**config.mk**
```make
export PLATFORM = asap7
export DESIGN_NAME = seg_scan_decoder
export DESIGN_NICKNAME = d
export VERILOG_FILES = /design/src/rtl/seg_scan_decoder.sv
export SDC_FILE = /design/constraint.sdc
export NUM_CORES = 1
export LEC_CHECK = 0
export BUFFER_PORTS_ARGS = -buffer_cell BUFx2_ASAP7_75t_R
export CELL_PAD_IN_SITES_DETAIL_PLACEMENT = 0
export CELL_PAD_IN_SITES_GLOBAL_PLACEMENT = 1
export CORE_ASPECT_RATIO = 0.75
export CORE_MARGIN = 0.5
export CORE_UTILIZATION = 50
export CORNER = BC
export CTS_BUF_LIST = BUFx16f_ASAP7_75t_R
export CTS_CLUSTER_DIAMETER = 8
export DETAILED_ROUTE_END_ITERATION = 10
export PLACE_DENSITY_LB_ADDON = 0.15
export SYNTH_ARGS = -nofsm -noshare
export SYNTH_HDL_FRONTEND = slang
export SYNTH_SLANG_ARGS = --single-unit
export TNS_END_PERCENT = 10
```
**constraint.sdc**
```tcl
# times in ps, capacitances in fF
create_clock -name clk -period 310 [get_ports clk]
set_clock_uncertainty 5 [all_clocks]
set_input_delay 77.5 -clock clk [delete_from_list [all_inputs] [get_ports clk]]
set_output_delay 77.5 -clock clk [all_outputs]
set_load 3 [all_outputs]
```
**src/rtl/seg_scan_decoder.sv**
```systemverilog
// Recovers a byte from a scanned two-digit 7-segment display; each digit is sampled once after settling.
// Result is visible SETTLE_CYC+1 edges after the completing digit's last input change; there is no backpressure.
module seg_scan_decoder #(
  parameter int unsigned SETTLE_CYC  = 8,
  parameter int unsigned TIMEOUT_CYC = 4096
) (
  input  logic       clk,
  input  logic       rst,
  input  logic [7:0] digit_seg,
  input  logic [1:0] digit_cath,
  output logic [7:0] value,
  output logic       value_valid,
  output logic       value_changed,
  output logic       seg_err,
  output logic       stale
);

  localparam int unsigned TW = $clog2(TIMEOUT_CYC + 1);
  localparam logic [7:0]    SETTLE_V   = 8'(SETTLE_CYC);
  localparam logic [7:0]    SETTLE_M1  = 8'(SETTLE_CYC - 1);
  localparam logic [TW-1:0] TIMEOUT_V  = TW'(TIMEOUT_CYC);

  logic [7:0]    seg_q, seg_d;
  logic [1:0]    cath_q, cath_d;
  logic [7:0]    stable_q, stable_d;
  logic [TW-1:0] to_q, to_d;
  logic          have_lo_q, have_lo_d, have_hi_q, have_hi_d;
  logic [3:0]    lo_q, lo_d, hi_q, hi_d;
  logic [7:0]    value_q, value_d;
  logic          vld_q, vld_d, chg_q, chg_d, err_q, err_d;

  logic          in_changed, sample, complete;
  logic [4:0]    dec;
  logic [7:0]    new_value;

  // Returns {valid, nibble}; any lit decimal point makes the pattern invalid.
  function automatic logic [4:0] decode(input logic [7:0] s);
    case (s)
      8'hFC: decode = 5'h10;
      8'h60: decode = 5'h11;
      8'hDA: decode = 5'h12;
      8'hF2: decode = 5'h13;
      8'h66: decode = 5'h14;
      8'hB6: decode = 5'h15;
      8'hBE: decode = 5'h16;
      8'hE0: decode = 5'h17;
      8'hFE: decode = 5'h18;
      8'hF6: decode = 5'h19;
      8'hEE: decode = 5'h1A;
      8'h3E: decode = 5'h1B;
      8'h9C: decode = 5'h1C;
      8'h7A: decode = 5'h1D;
      8'h9E: decode = 5'h1E;
      8'h8E: decode = 5'h1F;
      default: decode = 5'h00;
    endcase
  endfunction

  always_comb begin
    seg_d     = digit_seg;
    cath_d    = digit_cath;
    stable_d  = stable_q;
    have_lo_d = have_lo_q;
    have_hi_d = have_hi_q;
    lo_d      = lo_q;
    hi_d      = hi_q;
    value_d   = value_q;
    vld_d     = 1'b0;
    chg_d     = 1'b0;
    err_d     = 1'b0;
    complete  = 1'b0;
    new_value = value_q;
    to_d      = to_q;

    in_changed = {digit_seg, digit_cath} != {seg_q, cath_q};
    if (in_changed) begin
      stable_d = 8'd0;
    end else if (stable_q != SETTLE_V) begin
      stable_d = stable_q + 8'd1;
    end
    // Saturation at SETTLE_CYC guarantees exactly one sample per dwell.
    sample = !in_changed && (stable_q == SETTLE_M1);
    dec    = decode(seg_q);

    if (sample && (cath_q == 2'b01 || cath_q == 2'b10)) begin
      if (!dec[4]) begin
        err_d = 1'b1;
        if (cath_q == 2'b01) have_lo_d = 1'b0;
        else                 have_hi_d = 1'b0;
      end else if (cath_q == 2'b01) begin
        lo_d = dec[3:0];
        if (have_hi_q) begin
          complete  = 1'b1;
          new_value = {hi_q, dec[3:0]};
        end else begin
          have_lo_d = 1'b1;
        end
      end else begin
        hi_d = dec[3:0];
        if (have_lo_q) begin
          complete  = 1'b1;
          new_value = {dec[3:0], lo_q};
        end else begin
          have_hi_d = 1'b1;
        end
      end
    end

    if (complete) begin
      value_d   = new_value;
      vld_d     = 1'b1;
      chg_d     = (new_value != value_q);
      have_lo_d = 1'b0;
      have_hi_d = 1'b0;
      to_d      = '0;
    end else if (to_q != TIMEOUT_V) begin
      to_d = to_q + 1'b1;
    end
  end

  always_ff @(posedge clk or posedge rst) begin
    if (rst) begin
      seg_q     <= 8'h00;
      cath_q    <= 2'b00;
      stable_q  <= 8'd0;
      to_q      <= '0;
      have_lo_q <= 1'b0;
      have_hi_q <= 1'b0;
      lo_q      <= 4'h0;
      hi_q      <= 4'h0;
      value_q   <= 8'h00;
      vld_q     <= 1'b0;
      chg_q     <= 1'b0;
      err_q     <= 1'b0;
    end else begin
      seg_q     <= seg_d;
      cath_q    <= cath_d;
      stable_q  <= stable_d;
      to_q      <= to_d;
      have_lo_q <= have_lo_d;
      have_hi_q <= have_hi_d;
      lo_q      <= lo_d;
      hi_q      <= hi_d;
      value_q   <= value_d;
      vld_q     <= vld_d;
      chg_q     <= chg_d;
      err_q     <= err_d;
    end
  end

  assign value         = value_q;
  assign value_valid   = vld_q;
  assign value_changed = chg_q;
  assign seg_err       = err_q;
  assign stale         = (to_q == TIMEOUT_V);

endmodule

```
==> results of run 1 <==
## cells by family (layout without fill, tap and decap cells)
group	after synthesis	count (layout)	synth area share (%)
buffers and inverters	46	69	6.49
AOI/OAI and AO/OA	67	67	16.6
other	1	52	0.0945
and+or+nand+nor	132	132	26.9
DFF	52	52	42.6
xor gates and xnor gates	21	21	7.37
## flip-flops by register name, indices dropped and copies added, names as in the netlist
signal / cells
cath_q: 2
have_hi_q: 1
have_lo_q: 1
hi_q: 4
lo_q: 4
seg_err: 1
seg_q: 8
stable_q: 8
to_q: 13
value: 8
value_changed: 1
value_valid: 1
## per-layer routing
layer | track usage (%) | wire [um]
M3 | 16.3 | 380
M5 | 1.26 | 9
M4 | 1.93 | 52
M6 | 0 | 0
M2 | 22.4 | 337
M7 | 0 | 0
## layout make-up
cell class                      instances  area share, %
Multi-Input combinational cell        220           44.6
Sequential cell                        52           37.4
Tie cell                               52           4.31
Timing Repair Buffer                   29           4.28
Tap cell                               60           3.32
Clock buffer                            5           3.04
Inverter                               32           2.74
Clock inverter                          3          0.332
## placed cells by master, fill, tap and decap left out, drive strengths merged
master	n
OA21	10
OR4	6
AND2	24
OR2	6
TIEHI	52
AOI21	5
AO21	19
AO32	3
AOI22	4
AND5	4
DFFASRHQN	52
NOR2	9
OAI22	2
AND4	20
AO222	1
OAI21	13
AO221	2
XOR2	16
OA31	1
INV	35
AND3	27
AO22	2
XNOR2	5
OR3	19
NAND3	1
OA211	2
NAND2	16
BUF	34
OA222	1
OA22	2
## stage by stage
stage               std cells  power, mW  setup slack (ps)  cell area (um2)
floorplan                 370      0.227              45.3             48.5
global placement          445      0.233              24.2             51.0
detailed placement        445      0.233              22.0             51.0
CTS                       453      0.478              31.0             52.8
global route              453      0.487              21.2             52.8
finish                    453      0.476              30.3             52.8
## worst max-delay path: cells and delay by family (launching register included)
kind / cells / cell delay, ps
DFF: 1 / 67
and+or+nand+nor: 4 / 105
AOI/OAI and AO/OA: 3 / 58
buffers and inverters: 1 / 23
## report_power, final
group / switching [mW] / leakage, nW / internal (mW)
registers: 0.00650 / 5.78 / 0.172
clock network: 0.0964 / 1.73 / 0.150
logic: 0.0304 / 23.0 / 0.0207
total: 0.133 / 30.5 / 0.343
## how the worst max path moves through the flow
stage	start	to	slack, ps	cells past startpoint
2_1_floorplan	digit_seg[0]	value[0]	45	9
3_3_place_gp	digit_seg[0]	value[6]	24	9
3_5_place_dp	digit_seg[0]	value[5]	22	9
4_1_cts	seg_q[0]	value[5]	31	8
5_1_grt	seg_q[0]	value[4]	21	8
6_report	seg_q[0]	value[1]	30	8
==> metrics.log, run 1 <==
[metrics] most instantiated flip-flop cell in the synthesis netlist: DFFASRHQNx1_ASAP7_75t_R
[metrics] most frequently used cell type in the post-synthesis netlist: DFFASRHQNx1_ASAP7_75t_R
[metrics] final hold slack: 40.9 ps
[metrics] number of instances resized during post-cts repair: 0
[metrics] Relative slew margins: 61.9%
[metrics] leakage power total: 30.5 nW
[metrics] r2r setup slk: 30 ps
[metrics] arrival time reported for the critical path endpoint: 293 ps
[metrics] starting density of the core: 51.6%
[metrics] standard cell core area: 89.7 um2
[metrics] largest incremental delay on the critical path: 67 ps
[metrics] class of the tightest hold or removal check: input port to flop
[metrics] highest clock rate: 3.58 GHz
[metrics] pin count of the biggest net entering global routing: 53
[metrics] total power density per cell area: 9030 mW/mm2
[metrics] Critical Setup Path Class: flop to flop
[metrics] Max Buffers Root-to-Sink: 2
[metrics] Via-to-Cell Ratio: 6.82
[metrics] IR Drop Worst-Case VDD: 10.2 mV
[metrics] Min Clock Period, post-route: 280 ps
[metrics] final design utilization: 58.8%
[metrics] input/output buffers: 23
[metrics] total number of H-tree levels: 2
[metrics] run status: finished, final reports clean
[metrics] slowest cell on the critical path: DFFASRHQNx1_ASAP7_75t_R
[metrics] Seq cells post-synth: 52
[metrics] hold_sp: digit_seg[5]
[metrics] element type at the critical path start: flop
[metrics] half-perimeter wire length of the detailed placement result: 567 um
[metrics] layout cell share with drive strength beyond 1: 28.0%
[metrics] netlist area before placement: 46.3 um2
[metrics] number of placed I/O pins: 24
[metrics] clock root cell: BUFx16f_ASAP7_75t_R
[metrics] area occupied by multi-input gates: 23.5 um2
[metrics] final hold viol count: 0
[metrics] width of the die: 12.1 um
[metrics] number of cells on the worst reg-to-reg path: 8
[metrics] Max Fanout on Critical Path: 15
[metrics] Reg area: 19.7 um2
[metrics] worst reg2reg path startpoint: seg_q[0]
[metrics] via count of the first global-routing pass: 2,744
[metrics] unrepaired setup endpoints after global routing: false
[metrics] max-slew violation total from the final report: 0
[metrics] cells traversed along the worst timing path: AND4x1, AND5x1, OAI22x1, AND5x1, AO21x2, BUFx6f, NAND2x1, OA21x2
[metrics] number of DRC violations after detailed routing: 0
[metrics] reported max-cap violation count: 0
[metrics] overall die height: 9.33 um
[metrics] Filler Cell Count: 479
[metrics] nets@finish: 404
[metrics] area of the die: 113 um2
[metrics] Hold Path Cell Cnt: 1
[metrics] mean area per synthesized cell: 0.145 um2
[metrics] vias after detailed routing: 3,088
[metrics] routed length per placed instance: 1.72 um
[metrics] Worst Tran Pin Value: 122 ps
[metrics] Num Clock Sinks: 52
[metrics] dominant cell type by count on the critical path: AND5x1_ASAP7_75t_R
[metrics] latest clock arrival within the worst-skew pair: 32 ps
[metrics] detailed-routing iteration count for the pre-antenna-repair pass: 2
[metrics] synth cell count leaders: DFFASRHQNx1_ASAP7_75t_R, INVx1_ASAP7_75t_R, AND3x1_ASAP7_75t_R
[metrics] total length of routed wires: 780 um
[metrics] end of the worst hold path: seg_q[5]
[metrics] biggest area contributors in the synthesized netlist: DFFASRHQNx1_ASAP7_75t_R, XOR2x2_ASAP7_75t_R, AND3x1_ASAP7_75t_R, AND4x1_ASAP7_75t_R, AND2x2_ASAP7_75t_R
[metrics] part of the Yosys area used for sequential elements: 42.6%
[metrics] number of setup buffers added after CTS: 0
[metrics] CTS tree: done
[metrics] post-route clock period utilization: 90.2%
[metrics] First DRT Iteration DRCs: 102
[metrics] Antenna Cells: 0
[metrics] critical path capture point type: flop
[metrics] grt total ovfl: 0
[metrics] gpl congestion: 0.513
[metrics] number of buffers created by CTS: 5
[metrics] fraction of synthesized cell area taken by the top area cell type: 42.6%
[metrics] Reg2Reg Capture Point: value[1]
[metrics] hold-fix buffers at CTS: 0
[metrics] cells after synthesis: 319
[metrics] Routed Antenna Nets: 0
[metrics] leading area contributor after synthesis: DFFASRHQNx1_ASAP7_75t_R
[metrics] wire length of the first global-routing pass: 1270 um
[metrics] Setup Total Neg Slack: 0 ps
[metrics] clock transition at the register clock pins on the worst setup and hold paths after CTS: 10 ps
[metrics] number of cell rows: 30
[metrics] layout overhead on the synthesized area: 14.0%
[metrics] CP Data Required Time: 323 ps
[metrics] overall fraction of global-route tracks in use: 8.56%
[metrics] count of final setup violators: 0
[metrics] count of cell types in the netlist: 41
[metrics] count of yosys warnings during synthesis: 1
[metrics] proportion of synthesized flip-flops having asynchronous set or reset: 100%
No activity file was read; power rests on OpenSTA's default activity.
==> run 2: changes to the inputs <==
==> constraint.sdc (replaced) <==
# times in ps, capacitances in fF
create_clock -name clk -period 310 [get_ports clk]
set_clock_uncertainty 5 [all_clocks]
set_input_delay 31 -clock clk [delete_from_list [all_inputs] [get_ports clk]]
set_output_delay 31 -clock clk [all_outputs]
set_load 3 [all_outputs]
==> metrics.log, run 2 (synthesized netlist as in run 1, its figures left out) <==
[metrics] layout cell share with drive strength beyond 1: 29.4% (+1.4 points)
[metrics] final design utilization: 59.5% (+0.67 points)
[metrics] total length of routed wires: 768 um (-1.5%)
[metrics] final hold viol count: 0 (unchanged)
[metrics] post-route total power: 0.474 mW (-0.47%)
[metrics] element type at the critical path start: flop
[metrics] grt total ovfl: 0 (unchanged)
[metrics] area of the die: 113 um2 (unchanged)
[metrics] final instance area: 53.3 um2 (+1.1%)
[metrics] M4 routed WL: 54 um (+3.8%)
[metrics] Routed M2 length: 333 um (-1.2%)
[metrics] dpl cells: 445 (unchanged)
[metrics] highest clock rate: 3.63 GHz (+1.4%)
[metrics] clock transition at the register clock pins on the worst setup and hold paths after CTS: 11 ps (about the same)
[metrics] vias after detailed routing: 3,159 (+2.3%)
[metrics] number of DRC violations after detailed routing: 0 (unchanged)
[metrics] via count of the first global-routing pass: 2,887 (+5.2%)
[metrics] Num Clock Sinks: 52 (unchanged)
[metrics] number of placed I/O pins: 24 (unchanged)
[metrics] layout overhead on the synthesized area: 15.2%
[metrics] number of buffers created by CTS: 5 (unchanged)
[metrics] Setup Total Neg Slack: 0 ps (unchanged)
[metrics] nets@finish: 414 (+2.5%)
[metrics] First DRT Iteration DRCs: 95 (-6.9%)
[metrics] most used cells in the layout excluding fill and tap cells: DFFASRHQNx1_ASAP7_75t_R, TIEHIx1_ASAP7_75t_R, BUFx2_ASAP7_75t_R
[metrics] max FFs per register: 13 (unchanged)
[metrics] Top reg by flops: to_q
[metrics] reported max-cap violation count: 0 (unchanged)
[metrics] number of cell rows: 30 (unchanged)
[metrics] latest clock arrival within the worst-skew pair: 33 ps (about the same)
[metrics] detailed-routing iteration count for the pre-antenna-repair pass: 3 (+1)
[metrics] Placement Cell Area: 50.9 um2 (-0.11%)
[metrics] Routed Antenna Nets: 0 (unchanged)
[metrics] Max Fanout on Critical Path: 6 (-9)
[metrics] unrepaired setup endpoints after global routing: false
[metrics] gpl congestion: 0.514 (+0.25%)
[metrics] Worst Tran Pin Value: 119 ps (-3.06 ps)
[metrics] class of the tightest hold or removal check: input port to flop
[metrics] clock root cell: BUFx16f_ASAP7_75t_R
[metrics] wire length of the first global-routing pass: 1330 um (+4.6%)
[metrics] total power density per cell area: 8890 mW/mm2 (-1.6%)
[metrics] Via-to-Cell Ratio: 6.84 (+0.31%)
[metrics] critical path capture point type: flop
[metrics] Critical Setup Path Class: flop to flop
[metrics] CTS tree: done
[metrics] standard cell core area: 89.7 um2 (unchanged)
[metrics] count of final setup violators: 0 (unchanged)
[metrics] routed length per placed instance: 1.66 um (-3.5%)
[metrics] overall fraction of global-route tracks in use: 8.86% (+0.30 points)
[metrics] input/output buffers: 23 (unchanged)
[metrics] Antenna Cells: 0 (unchanged)
[metrics] IR Drop Worst-Case VDD: 5.42 mV (-47%)
[metrics] starting density of the core: 51.6% (unchanged)
[metrics] run status: finished, final reports clean
[metrics] total number of H-tree levels: 2 (unchanged)
[metrics] half-perimeter wire length of the detailed placement result: 553 um (-2.5%)
[metrics] Relative slew margins: 62.9% (+0.96 points)
[metrics] pin count of the biggest net entering global routing: 53 (unchanged)
[metrics] amount of wire on M3 after detailed routing: 369 um (-2.9%)
[metrics] max-slew violation total from the final report: 0 (unchanged)
[metrics] post-route clock period utilization: 88.9% (-1.3 points)
[metrics] non-filler cells, final: 462 (+2.0%)
[metrics] width of the die: 12.1 um (unchanged)
[metrics] leakage power total: 30.7 nW (+0.62%)
[metrics] Min Clock Period, post-route: 276 ps (-3.94 ps)
[metrics] CP Data Required Time: 325 ps (+2 ps)
[metrics] arrival time reported for the critical path endpoint: 291 ps (-2 ps)
[metrics] Max Buffers Root-to-Sink: 2 (unchanged)
[metrics] overall die height: 9.33 um (unchanged)
==> run 2: final timing paths <==
kind | cells past startpoint | start | slack, ps | to
max in group asynchronous | 3 | rst | 244 | hi_q[3]
worst min register to register | 2 | value[1] | 44 | value[1]
worst min-delay path | 2 | digit_seg[2] | 5 | seg_q[2]
worst max register to register | 8 | to_q[0] | 34 | to_q[12]
worst max-delay path | 8 | to_q[0] | 34 | to_q[12]
min in group asynchronous | 3 | rst | 27 | to_q[9]
==> run 2: report_power, final <==
group	switching (mW)	total [mW]	internal (mW)
Sequential	0.00578	0.178	0.172
Combinational	0.0317	0.0549	0.0231
Clock	0.0926	0.241	0.149
==> run 2: final cells by class <==
cell class	count	area, um2
Timing Repair Buffer	39	2.93
Tap cell	60	1.75
Inverter	32	1.44
Clock buffer	5	1.60
Sequential cell	52	19.7
Clock inverter	2	0.102
Fill cell	457	36.3
Tie cell	52	2.27
Multi-Input combinational cell	220	23.5
==> run 2: timing repair <==
item	in CTS	in global routing
hold buffers	10	0
resized for setup	0	0
setup buffers	0	0
endpoints found under the hold margin	10	0
==> run 2: worst max-delay path: stages (launching register included) <==
cell and delay [ps]:
DFFASRHQNx1_ASAP7_75t_R 56, OR4x1_ASAP7_75t_R 41, OR3x1_ASAP7_75t_R 32, OR3x1_ASAP7_75t_R 29
OR2x2_ASAP7_75t_R 24, OR3x1_ASAP7_75t_R 27, OR2x2_ASAP7_75t_R 22, XNOR2x1_ASAP7_75t_R 10
AND2x4_ASAP7_75t_R 15
==> run 2: through the flow <==
step	worst slack, ps	hold slack (ps)
floorplan	47.1	16.0
global placement	38.2	28.6
detailed placement	37.0	28.9
CTS	35.6	5.09
global route	28.0	4.14
finish	34.3	4.89
==> run 2: layer usage <==
metal / global-route usage, % / share of wire, %
M2: 22.8 / 43
M3: 16.8 / 48
M4: 2.31 / 7.0
M5: 1.49 / 1.4
M6: 0 / 0
M7: 0 / 0
